===== src/rtl/id_pipe.sv =====
// rtl/id_pipe.sv - instruction decode stage with load-use interlock and user-mode trap
//
// Decodes one 16-bit instruction per cycle into a registered execute-stage record.
// Ports:
//   clk, rst                 clock, synchronous active-high reset
//   if_valid/if_instr/if_pc  fetch-side offer; if_ready accepts it
//   mode                     processor mode (2'b01 = user)
//   flush                    kill pipeline contents
//   ex_ready                 execute stage consumes the ex_* record
//   ex_valid, ex_opcode, ex_p0_addr, ex_p1_addr, ex_dst_addr, ex_we, ex_imm, ex_pc
//                            registered decode result
//   trap, trap_pc, trap_ack  bad-instruction trap handshake
module id_pipe #(
    parameter int DATA_W       = 16,
    parameter int USER_MAX_REG = 12,
    parameter int LD_USE_STALL = 1
) (
    input  logic              clk,
    input  logic              rst,
    input  logic              if_valid,
    input  logic [15:0]       if_instr,
    input  logic [DATA_W-1:0] if_pc,
    output logic              if_ready,
    input  logic [1:0]        mode,
    input  logic              flush,
    input  logic              ex_ready,
    output logic              ex_valid,
    output logic [3:0]        ex_opcode,
    output logic [3:0]        ex_p0_addr,
    output logic [3:0]        ex_p1_addr,
    output logic [3:0]        ex_dst_addr,
    output logic              ex_we,
    output logic [DATA_W-1:0] ex_imm,
    output logic [DATA_W-1:0] ex_pc,
    output logic              trap,
    output logic [DATA_W-1:0] trap_pc,
    input  logic              trap_ack
);

    typedef enum logic {ST_RUN, ST_TRAP} state_t;

    localparam logic [1:0] LD_INIT = 2'(LD_USE_STALL);
    localparam logic [3:0] OP_LOAD = 4'h3;
    localparam logic [3:0] OP_RECV = 4'hE;

    state_t            state_q;
    logic              ex_valid_q;
    logic [3:0]        ex_opcode_q, ex_p0_q, ex_p1_q, ex_dst_q;
    logic              ex_we_q;
    logic [DATA_W-1:0] ex_imm_q, ex_pc_q;
    logic              trap_q;
    logic [DATA_W-1:0] trap_pc_q;
    logic [1:0]        ld_cnt_q, ld_cnt_d;
    logic [3:0]        ld_dst_q;

    // Combinational decode of the offered instruction
    logic [3:0]        op, p0, p1, dst;
    logic              rd0, rd1, we;
    logic [DATA_W-1:0] imm;
    logic              bad, hazard, accept, good_accept, bad_accept;

    always_comb begin
        op  = if_instr[15:12];
        p0  = 4'd0;
        p1  = 4'd0;
        rd0 = 1'b0;
        rd1 = 1'b0;
        dst = 4'd0;
        we  = 1'b0;
        imm = '0;
        case (op)
            4'h0, 4'h1, 4'h2: begin
                p0 = if_instr[7:4];  rd0 = 1'b1;
                p1 = if_instr[3:0];  rd1 = 1'b1;
                dst = if_instr[11:8]; we = |if_instr[11:8];
            end
            4'h3: begin
                p0 = if_instr[7:4];  rd0 = 1'b1;
                dst = if_instr[11:8]; we = |if_instr[11:8];
            end
            4'h4: begin
                p0 = if_instr[7:4];  rd0 = 1'b1;
                p1 = if_instr[11:8]; rd1 = 1'b1;
            end
            4'h5, 4'h6: begin
                p0 = if_instr[11:8]; rd0 = 1'b1;
                dst = if_instr[11:8]; we = |if_instr[11:8];
                imm = {{(DATA_W-8){1'b0}}, if_instr[7:0]};
            end
            4'h7: begin
                p0 = if_instr[11:8]; rd0 = 1'b1;
                dst = if_instr[11:8]; we = |if_instr[11:8];
                imm = {{(DATA_W-4){1'b0}}, if_instr[3:0]};
            end
            4'h8: imm = {{(DATA_W-9){if_instr[8]}}, if_instr[8:0]};
            4'h9: begin
                dst = 4'd12; we = 1'b1;
                imm = {{(DATA_W-12){if_instr[11]}}, if_instr[11:0]};
            end
            4'hA: begin
                p0 = if_instr[11:8]; rd0 = 1'b1;
            end
            4'hB: begin
                if (if_instr[7:6] == 2'b01 && !if_instr[4]) begin
                    p0 = if_instr[11:8]; rd0 = 1'b1;
                end
                dst = if_instr[11:8];
                we  = (if_instr[7:6] == 2'b10);
            end
            4'hC: begin
                if (!if_instr[1]) begin
                    p1 = if_instr[11:8]; rd1 = 1'b1;
                end
                imm = {{(DATA_W-8){1'b0}}, if_instr[11:4]};
            end
            4'hE: begin
                dst = if_instr[11:8]; we = |if_instr[11:8];
            end
            4'hF: begin
                p0 = if_instr[7:4];  rd0 = 1'b1;
                dst = if_instr[11:8]; we = |if_instr[11:8];
                imm = {{(DATA_W-4){if_instr[3]}}, if_instr[3:0]};
            end
            default: ;
        endcase
    end

    // User mode may only touch registers 0..USER_MAX_REG; RECV needs bit 7 set
    assign bad = (mode == 2'b01) &&
                 ((rd0 && (32'(p0) > USER_MAX_REG)) ||
                  (rd1 && (32'(p1) > USER_MAX_REG)) ||
                  (we  && (32'(dst) > USER_MAX_REG)) ||
                  (op == OP_RECV && !if_instr[7]));

    // ld_cnt stays 0 when LD_USE_STALL is 0, which disables the interlock
    assign hazard = (ld_cnt_q != 2'd0) &&
                    ((rd0 && p0 == ld_dst_q) || (rd1 && p1 == ld_dst_q));

    assign if_ready = !rst && !flush && (state_q == ST_RUN) && !hazard &&
                      (!ex_valid_q || ex_ready);
    assign accept      = if_valid && if_ready;
    assign good_accept = accept && !bad;
    assign bad_accept  = accept && bad;

    always_comb begin
        ld_cnt_d = ld_cnt_q;
        if (good_accept && op == OP_LOAD && we)
            ld_cnt_d = LD_INIT;
        else if (ld_cnt_q != 2'd0)
            ld_cnt_d = ld_cnt_q - 2'd1;
    end

    always_ff @(posedge clk) begin
        if (rst) begin
            state_q     <= ST_RUN;
            ex_valid_q  <= 1'b0;
            ex_opcode_q <= 4'd0;
            ex_p0_q     <= 4'd0;
            ex_p1_q     <= 4'd0;
            ex_dst_q    <= 4'd0;
            ex_we_q     <= 1'b0;
            ex_imm_q    <= '0;
            ex_pc_q     <= '0;
            trap_q      <= 1'b0;
            trap_pc_q   <= '0;
            ld_cnt_q    <= 2'd0;
            ld_dst_q    <= 4'd0;
        end else if (flush) begin
            state_q    <= ST_RUN;
            ex_valid_q <= 1'b0;
            trap_q     <= 1'b0;
            ld_cnt_q   <= 2'd0;
        end else begin
            if (good_accept) begin
                ex_valid_q  <= 1'b1;
                ex_opcode_q <= op;
                ex_p0_q     <= p0;
                ex_p1_q     <= p1;
                ex_dst_q    <= dst;
                ex_we_q     <= we;
                ex_imm_q    <= imm;
                ex_pc_q     <= if_pc;
            end else if (ex_ready) begin
                ex_valid_q <= 1'b0;
            end

            ld_cnt_q <= ld_cnt_d;
            if (good_accept && op == OP_LOAD && we)
                ld_dst_q <= dst;

            case (state_q)
                ST_RUN: begin
                    if (bad_accept) begin
                        state_q   <= ST_TRAP;
                        trap_q    <= 1'b1;
                        trap_pc_q <= if_pc;
                    end
                end
                ST_TRAP: begin
                    if (trap_ack) begin
                        state_q <= ST_RUN;
                        trap_q  <= 1'b0;
                    end
                end
                default: state_q <= ST_RUN;
            endcase
        end
    end

    assign ex_valid    = ex_valid_q;
    assign ex_opcode   = ex_opcode_q;
    assign ex_p0_addr  = ex_p0_q;
    assign ex_p1_addr  = ex_p1_q;
    assign ex_dst_addr = ex_dst_q;
    assign ex_we       = ex_we_q;
    assign ex_imm      = ex_imm_q;
    assign ex_pc       = ex_pc_q;
    assign trap        = trap_q;
    assign trap_pc     = trap_pc_q;

endmodule


===== config.mk =====
export PLATFORM = asap7
export DESIGN_NAME = id_pipe
export DESIGN_NICKNAME = d
export VERILOG_FILES = /design/src/rtl/id_pipe.sv
export SDC_FILE = /design/constraint.sdc
export NUM_CORES = 1
export LEC_CHECK = 0
export BUFFER_PORTS_ARGS = -buffer_cell BUFx3_ASAP7_75t_R
export CORE_UTILIZATION = 50
export CORNER = BC
export CTS_CLUSTER_SIZE = 10
export DETAILED_ROUTE_END_ITERATION = 16
export MAX_ROUTING_LAYER = M5
export PLACE_DENSITY = 0.82
export SLEW_MARGIN = 20
export SYNTH_ARGS = -nofsm -noshare
export SYNTH_HDL_FRONTEND = slang
export SYNTH_SLANG_ARGS = --single-unit

===== constraint.sdc =====
# times in ps, capacitances in fF
create_clock -name clk -period 260 [get_ports clk]
set_input_delay 13 -clock clk [delete_from_list [all_inputs] [get_ports clk]]
set_output_delay 13 -clock clk [all_outputs]
set_load 1 [all_outputs]

* Word level (Yosys, flattened, before mapping) *
Cells that the tools add are included.

word-level totals
  register bits = 74
  logic and storage cells = 111
  output and inout bits = 68
  input bits = 40

operators by class
  equality and inequality tests = 21
  bitwise gates (word level) = 2
  add/subtract/negate cells = 1
  magnitude comparators = 3
  reduce and logical (&&, ||, !) cells = 49
  muxes and demuxes = 21

operators by type and width
  operator                                                          number
  16-bit case mux with 6 select lines                               1
  4-bit == test (second input constant)                             7
  4-bit case mux with 3 select lines                                2
  10-bit OR reduction                                               2
  1-bit logical AND                                                 18
  4-bit by 3-bit == test with 1-bit output (second input constant)  4
  4-bit greater-than comparator (second input constant)             3
  4-bit OR reduction                                                3
  1-bit 2-to-1 mux                                                  10
  9-bit OR reduction                                                1
  4-bit by 2-bit == test with 1-bit output (second input constant)  2
  4-bit == test                                                     2
  4-bit 2-to-1 mux                                                  2
  1-bit case mux with 2 select lines                                4
  4-bit case mux with 2 select lines                                1
  1-bit logical NOT                                                 7
  2-bit AND reduction                                               3
  2-bit nonzero test                                                3
  3-bit OR reduction                                                2
  6-bit OR reduction                                                1
  1-bit logical OR                                                  5
  2-bit by 1-bit == test with 1-bit output (second input constant)  2
  4-bit by 1-bit == test with 1-bit output (second input constant)  1
  4-bit logical NOT                                                 1
  other kinds (7)                                                   10

* Logic depth before layout (Yosys ltp) *
Gate-level depths: netlist of run 1.

  word-level depth = 16
  depth in mapped cells = 12
  gate-level depth less buffers = 9

* Worst setup path before layout of run 1 *
No wires, ideal clock.

  path kind = input to register
  start point = input port if_instr[12]
  end point = register ex_imm_q[2], in the netlist ex_imm[2]
  stages = 11
  arrival = 251.2 ps
  path slack = -6.2 ps
  buffers on the path = 4
  required time = 245.0 ps
  cell sequence = BUFx3 > BUFx3 > AO32x2 > AOI221x1 > XNOR2x1 > OA211x2 > AOI21x1 > BUFx4f > BUFx6f > AND3x1 > AO21x2

on the way
  word-level cells in the longest chain between the ends = 13
  elaborated cells on any way between the ends = 54
  classes of those cells = order compare (3); eq/ne (16); mux (7); reduce/logical (28)

ends and longest elaborated chain
  item                                                                    RTL line  text
  start, declared                                                         21        input logic [15:0] if_instr,
  branches (longest 13 deep; another with 4-bit greater-than comparator)  --
  end signal, assigned                                                    181       ex_imm_q <= imm;
  end, declared                                                           50        logic [DATA_W-1:0] ex_imm_q, ex_pc_q;

Several ways; the timed one is not identified.
A chain may end at the register's enable or synchronous reset.

* Final worst setup path of run 1 *
  start point = input port if_instr[15]
  end point = output port if_ready

on the way
  word-level cells in the longest chain between the ends = 10
  elaborated cells on any way between the ends = 30
  classes of those cells = eq/ne (13); mux (4); reduce/logical (13)

ends and longest elaborated chain
  item                                                              RTL line  text
  4-bit by 2-bit == test with 1-bit output (tied with other cells)  71        case (op)
  6-bit OR reduction (no line) (tied with other cells)              --
  4-bit case mux with 3 select lines                                71
  4-bit == test                                                     137       ((rd0 && p0 == ld_dst_q) || (rd1 && p1 == ld_dst_q));
  1-bit logical AND                                                 137
  1-bit logical OR (*)                                              137
  1-bit logical AND (*)                                             136       assign hazard = (ld_cnt_q != 2'd0) &&
  1-bit logical NOT (*)                                             139       assign if_ready = !rst && !flush && (state_q == ST_RUN) && !hazard &&
  1-bit logical AND (*) (2 in series)                               139
  end, declared                                                     23        output logic if_ready,

Every way passes the cells marked *; elsewhere a longest branch is shown, timed or not.

==> flow_summary.toml, run 1 <==
[logic_synthesis]
synth_area_um2 = 58.7
synthFlopType = "DFFHQNx1"
post_synth.cell_area_avg_um2 = 0.122
synth-warning-count = 1
synth.most_common_cell = "INVx1"
synthesis.nets = 520
synth_area_leaders = "DFFHQNx1 (35%), AND3x1 (11%), AOI211x1 (10%), INVx1 (6.5%), AO21x1 (5.5%)"
synth_common_cells = "INVx1 (87), AND3x1 (72), DFFHQNx1 (70)"
async_flop_share = 0
yosysSeqAreaShare = 0.348
synth-seq-cells = 70
synthCells = 480
synth_top_cell_area_share = 0.348
ys_types = 37
yosys.area.top_type = "DFFHQNx1"

[drt]
ant_nets = 0
num_vias = 4795
first_iter_violations = 109
wl_per_cell_um = 1.83
post-route-drc-count = 0
viasPerCell = 6.66
wirelength_um = 1320
dr.pass1.iters = 4

[setup_path]
crit_path_end_kind = "primary output"
r2r_slack_ps = 32
path_delay_family = "compound AO/OA/AOI/OAI gates"
path_common_cell = "BUFx3"
crit_slowest_cell = "AO32x2"
cp.required_ps = 247
path_cells = "BUFx3 > INVx1 > AO32x2 > AOI221x1 > XNOR2x1 > OA211x2 > BUFx3 > AOI21x1 > BUFx3 > BUFx3"
cp.arrival_ps = 239
cp_num_buf_inv = 5
start_kind = "input port"
crit_type = "in -> out"
crit_path_max_fanout = 8
critPathMaxStageDelay_ps = 35

[power_and_ir_drop]
power.density_nw_per_um2 = 11900
leakage_nw = 48.8
power_mw = 0.904
ir_worst_vdd_mv = 5.87

[die]
rows = 39
die_area_um2 = 165
coreArea_um2 = 114
die_h_um = 12.8
die_w_um = 12.8
start_util = 0.516
ios = 108

[final_layout]
multi_input_area_um2 = 31.3
antennaDiodeCount = 0
syn2layout_area_growth_pct = 29.2
nets = 677
regArea_um2 = 20.4
n_fill_cell = 620
drive_above_1_share = 0.388

[clocking]
numCtsBuffers = 9
hold_buffers = 32
clk_pin_slew_ps = 17
clockBufferDepth = 2
clockRootBuffer = "BUFx4"
clk_latency_ps = 46
cts_setup_buffers = 0
htree_levels = 3
cts.repair.resized = 0
cts_tree = "built"
clock_sinks = 70

[sta]
tightest_slew_ps = 144
fmax_ghz = 3.96
rsz0062_at_grt = "false"
setup-tns-final_ps = 0
hold_violations = 0
setup_viol = 0
slew_viol_final = 0
clock_skew_ps = 2.87
fin_crit_sh = 0.971
maxSlewHeadroom = 0.550
period_minus_slack_ps = 252

[outcome]
status = "finished clean"

[placed_design]
dpl.hpwl_um = 1000
portBuffers = 107
routabilityCongestion = 0.623

[global_routing]
grt-ovfl-total = 0
grt.total_usage = 0.129
grt_max_degree = 68
grt_pass1_vias = 4720
grt_pass1_wl_um = 2170

[job]
maxCapViolations = 0

[worst_hold_path]
hold_path.class = "in -> reg"
==> kinds of logic (layout without fill, tap and decap cells) <==
group                    after synthesis  count (layout)  synth area share
flip-flops                            70              70             0.348
XOR/XNOR                               8               8            0.0229
AND/OR/NAND/NOR                      150             150             0.231
AO/OA/AOI/OAI                        124             124             0.273
adder cells (fa/ha/maj)                2               2           0.00447
buffers and inverters                126             288             0.120
==> power by group <==
part	internal [mW]	switching, mW	total [mW]	leakage, nW
Clock	0.129	0.143	0.272	1.19
Combinational	0.103	0.0957	0.199	36.1
Sequential	0.424	0.00908	0.433	11.5
==> layout by cell type, fill, tap and decap left out, types with 2 or more instances in the layout <==
master      n
BUFx3     137
INVx1      87
AND3x1     71
DFFHQNx1   70
AO21x1     37
BUFx2      36
AOI211x1   35
NOR2x1     33
BUFx6f     13
NAND2x1    12
AND2x2     12
AO32x1     12
AND4x1     10
AO21x2      9
BUFx4       9
OA21x2      6
OAI21x1     5
AOI221x1    5
XNOR2x2     4
OA211x2     4
AO221x1     4
XOR2x1      3
OR2x2       3
AOI21x1     3
INVx3       3
INVx2       2
AND5x1      2
MAJx2       2
NAND2x2     2
==> worst register-to-register path: cells and delay by family (launching register included) <==
family                    cells  stage delay, ps
AOI/OAI and AO/OA             3              57
xor gates and xnor gates      1              20
buffers and inverters         2              37
DFF                           1              51
and+or+nand+nor               2              62
==> flip-flops by register name (all words and copies together) (netlist names), 2 cells and up <==
signal	flops
ex_dst_addr	4
ex_opcode	4
ld_cnt_q	2
ex_imm	12
trap_pc	16
ex_p1_addr	4
ex_pc	16
ld_dst_q	4
ex_p0_addr	4
==> per-stage QoR <==
step / hold WS, ps / instance area (um2) / setup slack (ps) / utilization / instances
detailed placement: 23.0 / 71.8 / -1.90 / 0.632 / 671
global route: 0.987 / 75.8 / 3.77 / 0.667 / 720
floorplan: 8.26 / 59.1 / 0.506 / - / 480
global placement: 22.9 / 71.8 / 2.99 / 0.632 / 671
finish: 2.48 / 75.8 / 7.52 / 0.667 / 720
CTS: 0.440 / 75.7 / 10.6 / 0.666 / 719
==> final cells by class <==
type / instances / area share
sequential: 70 / 0.269
clock buffer: 13 / 0.0181
inverter: 89 / 0.0517
clock inverter: 3 / 0.00288
timing repair buffer: 183 / 0.215
tap: 78 / 0.0300
multi-input combinational: 284 / 0.413
==> per-layer routing <==
| metal | routed length (um) | up-vias | GRT usage |
|---|---|---|---|
| M7 | 0 | - | - |
| M6 | 0 | 0 | - |
| M5 | 56 | 0 | 0.0321 |
| M4 | 136 | 67 | 0.0289 |
| M3 | 663 | 323 | 0.208 |
| M2 | 461 | 2468 | 0.214 |
| M1 | - | 1937 | - |
==> path summary, 6_finish.rpt <==
check,from,to,depth (start not counted)
worst max-delay path,if_instr[15],if_ready,10
worst min-delay path,ex_ready,ex_valid$_SDFFE_PP0P_,4
worst max register to register,ld_dst_q[2]$_SDFFE_PP0P_,trap$_SDFFE_PP0P_,8
worst min register to register,trap_pc[15]$_SDFFE_PP0P_,trap_pc[15]$_SDFFE_PP0P_,1
(Power assumes the default switching activity.)
==> run 2: changes to the inputs <==
--- a/config.mk
+++ b/config.mk
@@ -6,6 +6,7 @@
 export NUM_CORES = 1
 export LEC_CHECK = 0
 export BUFFER_PORTS_ARGS = -buffer_cell BUFx3_ASAP7_75t_R
+export CORE_MARGIN = 1.2
 export CORE_UTILIZATION = 50
 export CORNER = BC
 export CTS_CLUSTER_SIZE = 10
==> run 2 against run 1 <==
Sequential power hardly changed. Flip-flop and latch count unchanged. Clock-buffer cell count grew 3. Cell count is 0.28% higher. Via count up 1.5%. Fmax is 1.3% higher. Routed wire length up 2.9%. Sequential share of layout area down 0.25 points.
==> flow_summary.toml, run 2 (synthesis results as in run 1) <==
[global_routing]
grt_max_degree = 68
grt.total_usage = 0.121
grt-ovfl-total = 0
grt_pass1_wl_um = 2200
grt_pass1_vias = 4718

[clocking]
clk_pin_slew_ps = 15
cts_tree = "built"
numCtsBuffers = 9
clock_sinks = 70
clockRootBuffer = "BUFx4"
cts.repair.resized = 0
clockBufferDepth = 2
clk_latency_ps = 46
htree_levels = 3

[setup_path]
cp.arrival_ps = 236
crit_path_max_fanout = 9
start_kind = "input port"
crit_type = "in -> out"
cp.required_ps = 247
crit_path_end_kind = "primary output"

[final_layout]
mostFrequentLayoutCell = "BUFx3"
final_area_um2 = 76.5
drive_above_1_share = 0.390
layout_common_cells = "BUFx3 (141), INVx1 (87), AND3x1 (71)"
antennaDiodeCount = 0
nets = 679
syn2layout_area_growth_pct = 30.4

[sta]
fin_crit_sh = 0.959
slew_viol_final = 0
setup-tns-final_ps = 0
period_minus_slack_ps = 249
hold_violations = 0
tightest_slew_ps = 125
clock_skew_ps = 2.81
maxSlewHeadroom = 0.609
fmax_ghz = 4.01
rsz0062_at_grt = "false"
hold_slack_ps = 2.44
setup_viol = 0

[die]
rows = 39
die_area_um2 = 175
die_w_um = 13.2
start_util = 0.519
die_h_um = 13.2
coreArea_um2 = 113
ios = 108

[drt]
wirelength_um = 1360
viasPerCell = 6.74
dr.pass1.iters = 3
wl_m3_um = 674
wl_per_cell_um = 1.88
num_vias = 4869
ant_nets = 0
first_iter_violations = 172
post-route-drc-count = 0
highest_layer = "M5"
route.m4.wl_um = 103
drt-m2-wl_um = 510

[power_and_ir_drop]
p_int_mw = 0.744
combPwrFrac = 0.200
p_clk_frac = 0.364
leakage_nw = 49.3
switching_share = 0.251
p_sw_mw = 0.249
ir_worst_vdd_mv = 6.49
power_frac_seq = 0.436
power.density_nw_per_um2 = 13000

[job]
maxCapViolations = 0

[placed_design]
routabilityCongestion = 0.630
dpl.hpwl_um = 1040
placed_area_um2 = 71.9
portBuffers = 107

[outcome]
status = "finished clean"

[worst_hold_path]
hold_path.class = "in -> reg"
-- run 2: routing by layer --
layer | track usage | vias to the layer above
M1 | - | 1942
M2 | 0.205 | 2525
M3 | 0.190 | 323
M4 | 0.0216 | 79
M5 | 0.0367 | 0
M6 | - | 0
M7 | - | -
-- run 2: what timing repair did --
item	CTS	global route
setup buffers	0	0
hold endpoints to repair	41	0
hold buffers	33	0
-- run 2: stage by stage --
| step | worst slack, ps | utilization | std cells | power, mW |
|---|---|---|---|---|
| final | 10.7 | 0.676 | 722 | 0.993 |
| after global routing | 4.06 | 0.676 | 722 | 1.02 |
| after CTS | 13.6 | 0.676 | 722 | 0.995 |
| after detailed placement | -2.12 | 0.635 | 673 | 0.635 |
| after global placement | 1.32 | 0.635 | 673 | 0.633 |
| after floorplan | 0.506 | - | 480 | 0.565 |
-- run 2: worst paths after layout --
| check | from | endpoint | slack, ps | cells past startpoint |
|---|---|---|---|---|
| setup / recovery | if_instr[15] | if_ready | 11 | 10 |
| hold / removal | if_instr[8] | ld_dst_q[0]$_SDFFE_PP0P_ | 2 | 3 |
| setup reg to reg | ld_dst_q[2]$_SDFFE_PP0P_ | trap$_SDFFE_PP0P_ | 37 | 8 |
| hold reg to reg | ex_p0_addr[0]$_SDFFE_PP0P_ | ex_p0_addr[0]$_SDFFE_PP0P_ | 41 | 1 |
-- run 2: power groups by stage --
stage | Sequential (mW) | Combinational, mW | Clock, mW
final | 0.433 | 0.199 | 0.361
after global routing | 0.433 | 0.207 | 0.377
after CTS | 0.433 | 0.199 | 0.363
after detailed placement | 0.447 | 0.188 | 0
after global placement | 0.447 | 0.186 | 0
after floorplan | 0.446 | 0.119 | 0
-- run 2: worst max-delay path, stage by stage --
cell and delay (ps):
BUFx3 14, INVx1 24, AO32x2 35, AOI221x1 25, XNOR2x1 20, OA211x2 30
BUFx3 15, AOI21x1 23, BUFx3 21, BUFx3 12
-- run 2: area by class of cell --
class | instances | area [um2]
clock buffers | 16 | 2.25
fillers | 580 | 36.6
inverters | 89 | 3.92
multi-input cells | 284 | 31.3
flip-flops and latches | 70 | 20.4
well taps | 78 | 2.27
repair buffers | 185 | 16.3
==> run 3: changes to the inputs <==
--- a/config.mk
+++ b/config.mk
@@ -5,6 +5,7 @@
 export SDC_FILE = /design/constraint.sdc
 export NUM_CORES = 1
 export LEC_CHECK = 0
+export ABC_AREA = 1
 export BUFFER_PORTS_ARGS = -buffer_cell BUFx3_ASAP7_75t_R
 export CORE_MARGIN = 1.2
 export CORE_UTILIZATION = 50
@@ -12,7 +13,7 @@
 export CTS_CLUSTER_SIZE = 10
 export DETAILED_ROUTE_END_ITERATION = 16
 export MAX_ROUTING_LAYER = M5
-export PLACE_DENSITY = 0.82
+export PLACE_DENSITY = 0.81
 export SLEW_MARGIN = 20
 export SYNTH_ARGS = -nofsm -noshare
 export SYNTH_HDL_FRONTEND = slang
==> run 3 against run 2 <==
Sequential power about the same. Clock skew up 0.14 ps. Critical path depth up 6. Clock-buffer cell count down 6. Synthesized area up 5.0%. Cell count up 11%. Global-route usage down 0.34 points. Critical endpoint is now ex_opcode[1]$_SDFFE_PP0P_. Highest routed layer unchanged.
==> flow_summary.toml, run 3 <==
[final_layout]
finalNonFillerCells = 801
layout_common_cells = "BUFx3 (149), INVx1 (107), NAND2x1 (107)"
nets = 756
antennaDiodeCount = 0
drive_above_1_share = 0.413
syn2layout_area_growth_pct = 29.5
mostFrequentLayoutCell = "BUFx3"

[setup_path]
cp.arrival_ps = 274
crit_type = "in -> reg"
cp.required_ps = 299
start_kind = "input port"
crit_path_max_fanout = 34
crit_path_end_kind = "register"

[logic_synthesis]
synthFlopType = "DFFHQNx1"
synth_area_um2 = 61.6
yosys.area.top_type = "DFFHQNx1"
synth_common_cells = "NAND2x1 (108), INVx1 (107), DFFHQNx1 (70)"
yosysSeqAreaShare = 0.331
synth_area_leaders = "DFFHQNx1 (33%), NAND2x1 (15%), NOR2x1 (8.7%), INVx1 (7.6%), AOI21x1 (5.7%)"
post_synth.cell_area_avg_um2 = 0.114
ys_types = 32
synth-seq-cells = 70
synth.most_common_cell = "NAND2x1"
synth-warning-count = 1
async_flop_share = 0
synth_top_cell_area_share = 0.331
synthesis.nets = 580
synthCells = 540

[sta]
slew_viol_final = 0
setup_viol = 0
hold_violations = 0
hold_slack_ps = 2.50
clock_skew_ps = 2.94
fin_ws_ps = 25.1
maxSlewHeadroom = 0.738
fin_crit_sh = 0.904
setup-tns-final_ps = 0
period_minus_slack_ps = 235
rsz0062_at_grt = "false"
fmax_ghz = 4.26
tightest_slew_ps = 83.9

[drt]
post-route-drc-count = 0
num_vias = 4738
dr.pass1.iters = 4
wirelength_um = 1320
ant_nets = 0
wl_per_cell_um = 1.65
viasPerCell = 5.92
first_iter_violations = 109

[die]
die_h_um = 13.5
die_area_um2 = 182
ios = 108
start_util = 0.518
rows = 40
coreArea_um2 = 119
die_w_um = 13.5

[power_and_ir_drop]
ir_worst_vdd_mv = 7.27
power_mw = 0.952
power.density_nw_per_um2 = 11900
p_clk_frac = 0.303
combPwrFrac = 0.242
leakage_nw = 54.8
p_sw_mw = 0.287
p_int_mw = 0.665
switching_share = 0.301
power_frac_seq = 0.455

[clocking]
clk_pin_slew_ps = 18
clk_latency_ps = 47
htree_levels = 3
clock_sinks = 70
clockRootBuffer = "BUFx4"
numCtsBuffers = 9
cts_tree = "built"
clockBufferDepth = 2

[outcome]
status = "finished clean"

[global_routing]
grt-ovfl-total = 0
grt.total_usage = 0.118
grt_pass1_vias = 4657
grt_max_degree = 35
grt_pass1_wl_um = 2170

[job]
maxCapViolations = 0

[placed_design]
dp_slack_ps = -20.0
place_inst = 746
dpl.hpwl_um = 1050
routabilityCongestion = 0.643
portBuffers = 107

[worst_hold_path]
hold_path.class = "in -> reg"
[run 3: per-stage QoR]
step / utilization / area, um2
5_1_grt: 0.670 / 79.8
2_1_floorplan: - / 61.8
3_5_place_dp: 0.632 / 75.2
6_report: 0.670 / 79.8
4_1_cts: 0.670 / 79.8
3_3_place_gp: 0.632 / 75.2
[run 3: final cells by class]
class	instances	area (um2)
Clock buffer	10	1.15
Fill cell	617	39.2
Inverter	111	4.97
Clock inverter	6	0.539
Sequential cell	70	20.4
Multi-Input combinational cell	330	33.3
Tap cell	80	2.33
Timing Repair Buffer	194	17.0
[run 3: timing repair]
action / 4_1_cts / 5_1_grt
setup buffers: 0 / 0
resized for setup: 0 / 0
hold endpoints to repair: 37 / 0
setup endpoints to repair: 0 / 0
hold buffers: 39 / 0
[run 3: worst paths after layout]
path | depth (start not counted) | to | from | slack, ps
setup / recovery | 16 | ex_opcode[1]$_SDFFE_PP0P_ | if_instr[12] | 25
hold / removal | 5 | ex_pc[10]$_SDFFE_PP0P_ | if_pc[10] | 2
setup reg to reg | 10 | ex_opcode[1]$_SDFFE_PP0P_ | ld_dst_q[0]$_SDFFE_PP0P_ | 28
hold reg to reg | 1 | trap$_SDFFE_PP0P_ | trap$_SDFFE_PP0P_ | 42
[run 3: kinds of logic after synthesis]
group,Yosys count,synth area share
xor+xnor,6,0.0156
flops,70,0.331
compound gates,89,0.157
simple gates,235,0.367
buf+inv,140,0.129
[run 3: worst max-delay path, stage by stage]
cell and delay (ps):
BUFx3 15, NAND2x2 17, INVx2 9, NAND2x1 16
NAND2x1 12, AND2x2 18, NOR2x1 13, NOR2x1 11
AND2x2 16, OR2x2 15, INVx1 6, AO21x2 20
NAND3x2 12, BUFx24 24, NAND2x1 16, AND3x2 21
[run 3: layer usage]
metal	vias to the layer above	wire (um)	global-route usage
M7	-	0	-
M5	0	78	0.0347
M4	90	95	0.0217
M6	0	0	-
M2	2419	507	0.204
M1	1979	-	-
M3	250	641	0.181
[run 3: power groups by stage]
stage / combinational (mW) / clock (mW) / sequential, mW
floorplan: 0.144 / 0 / 0.448
global placement: 0.216 / 0 / 0.449
detailed placement: 0.218 / 0 / 0.449
CTS: 0.231 / 0.291 / 0.434
global route: 0.241 / 0.303 / 0.434
finish: 0.230 / 0.288 / 0.434
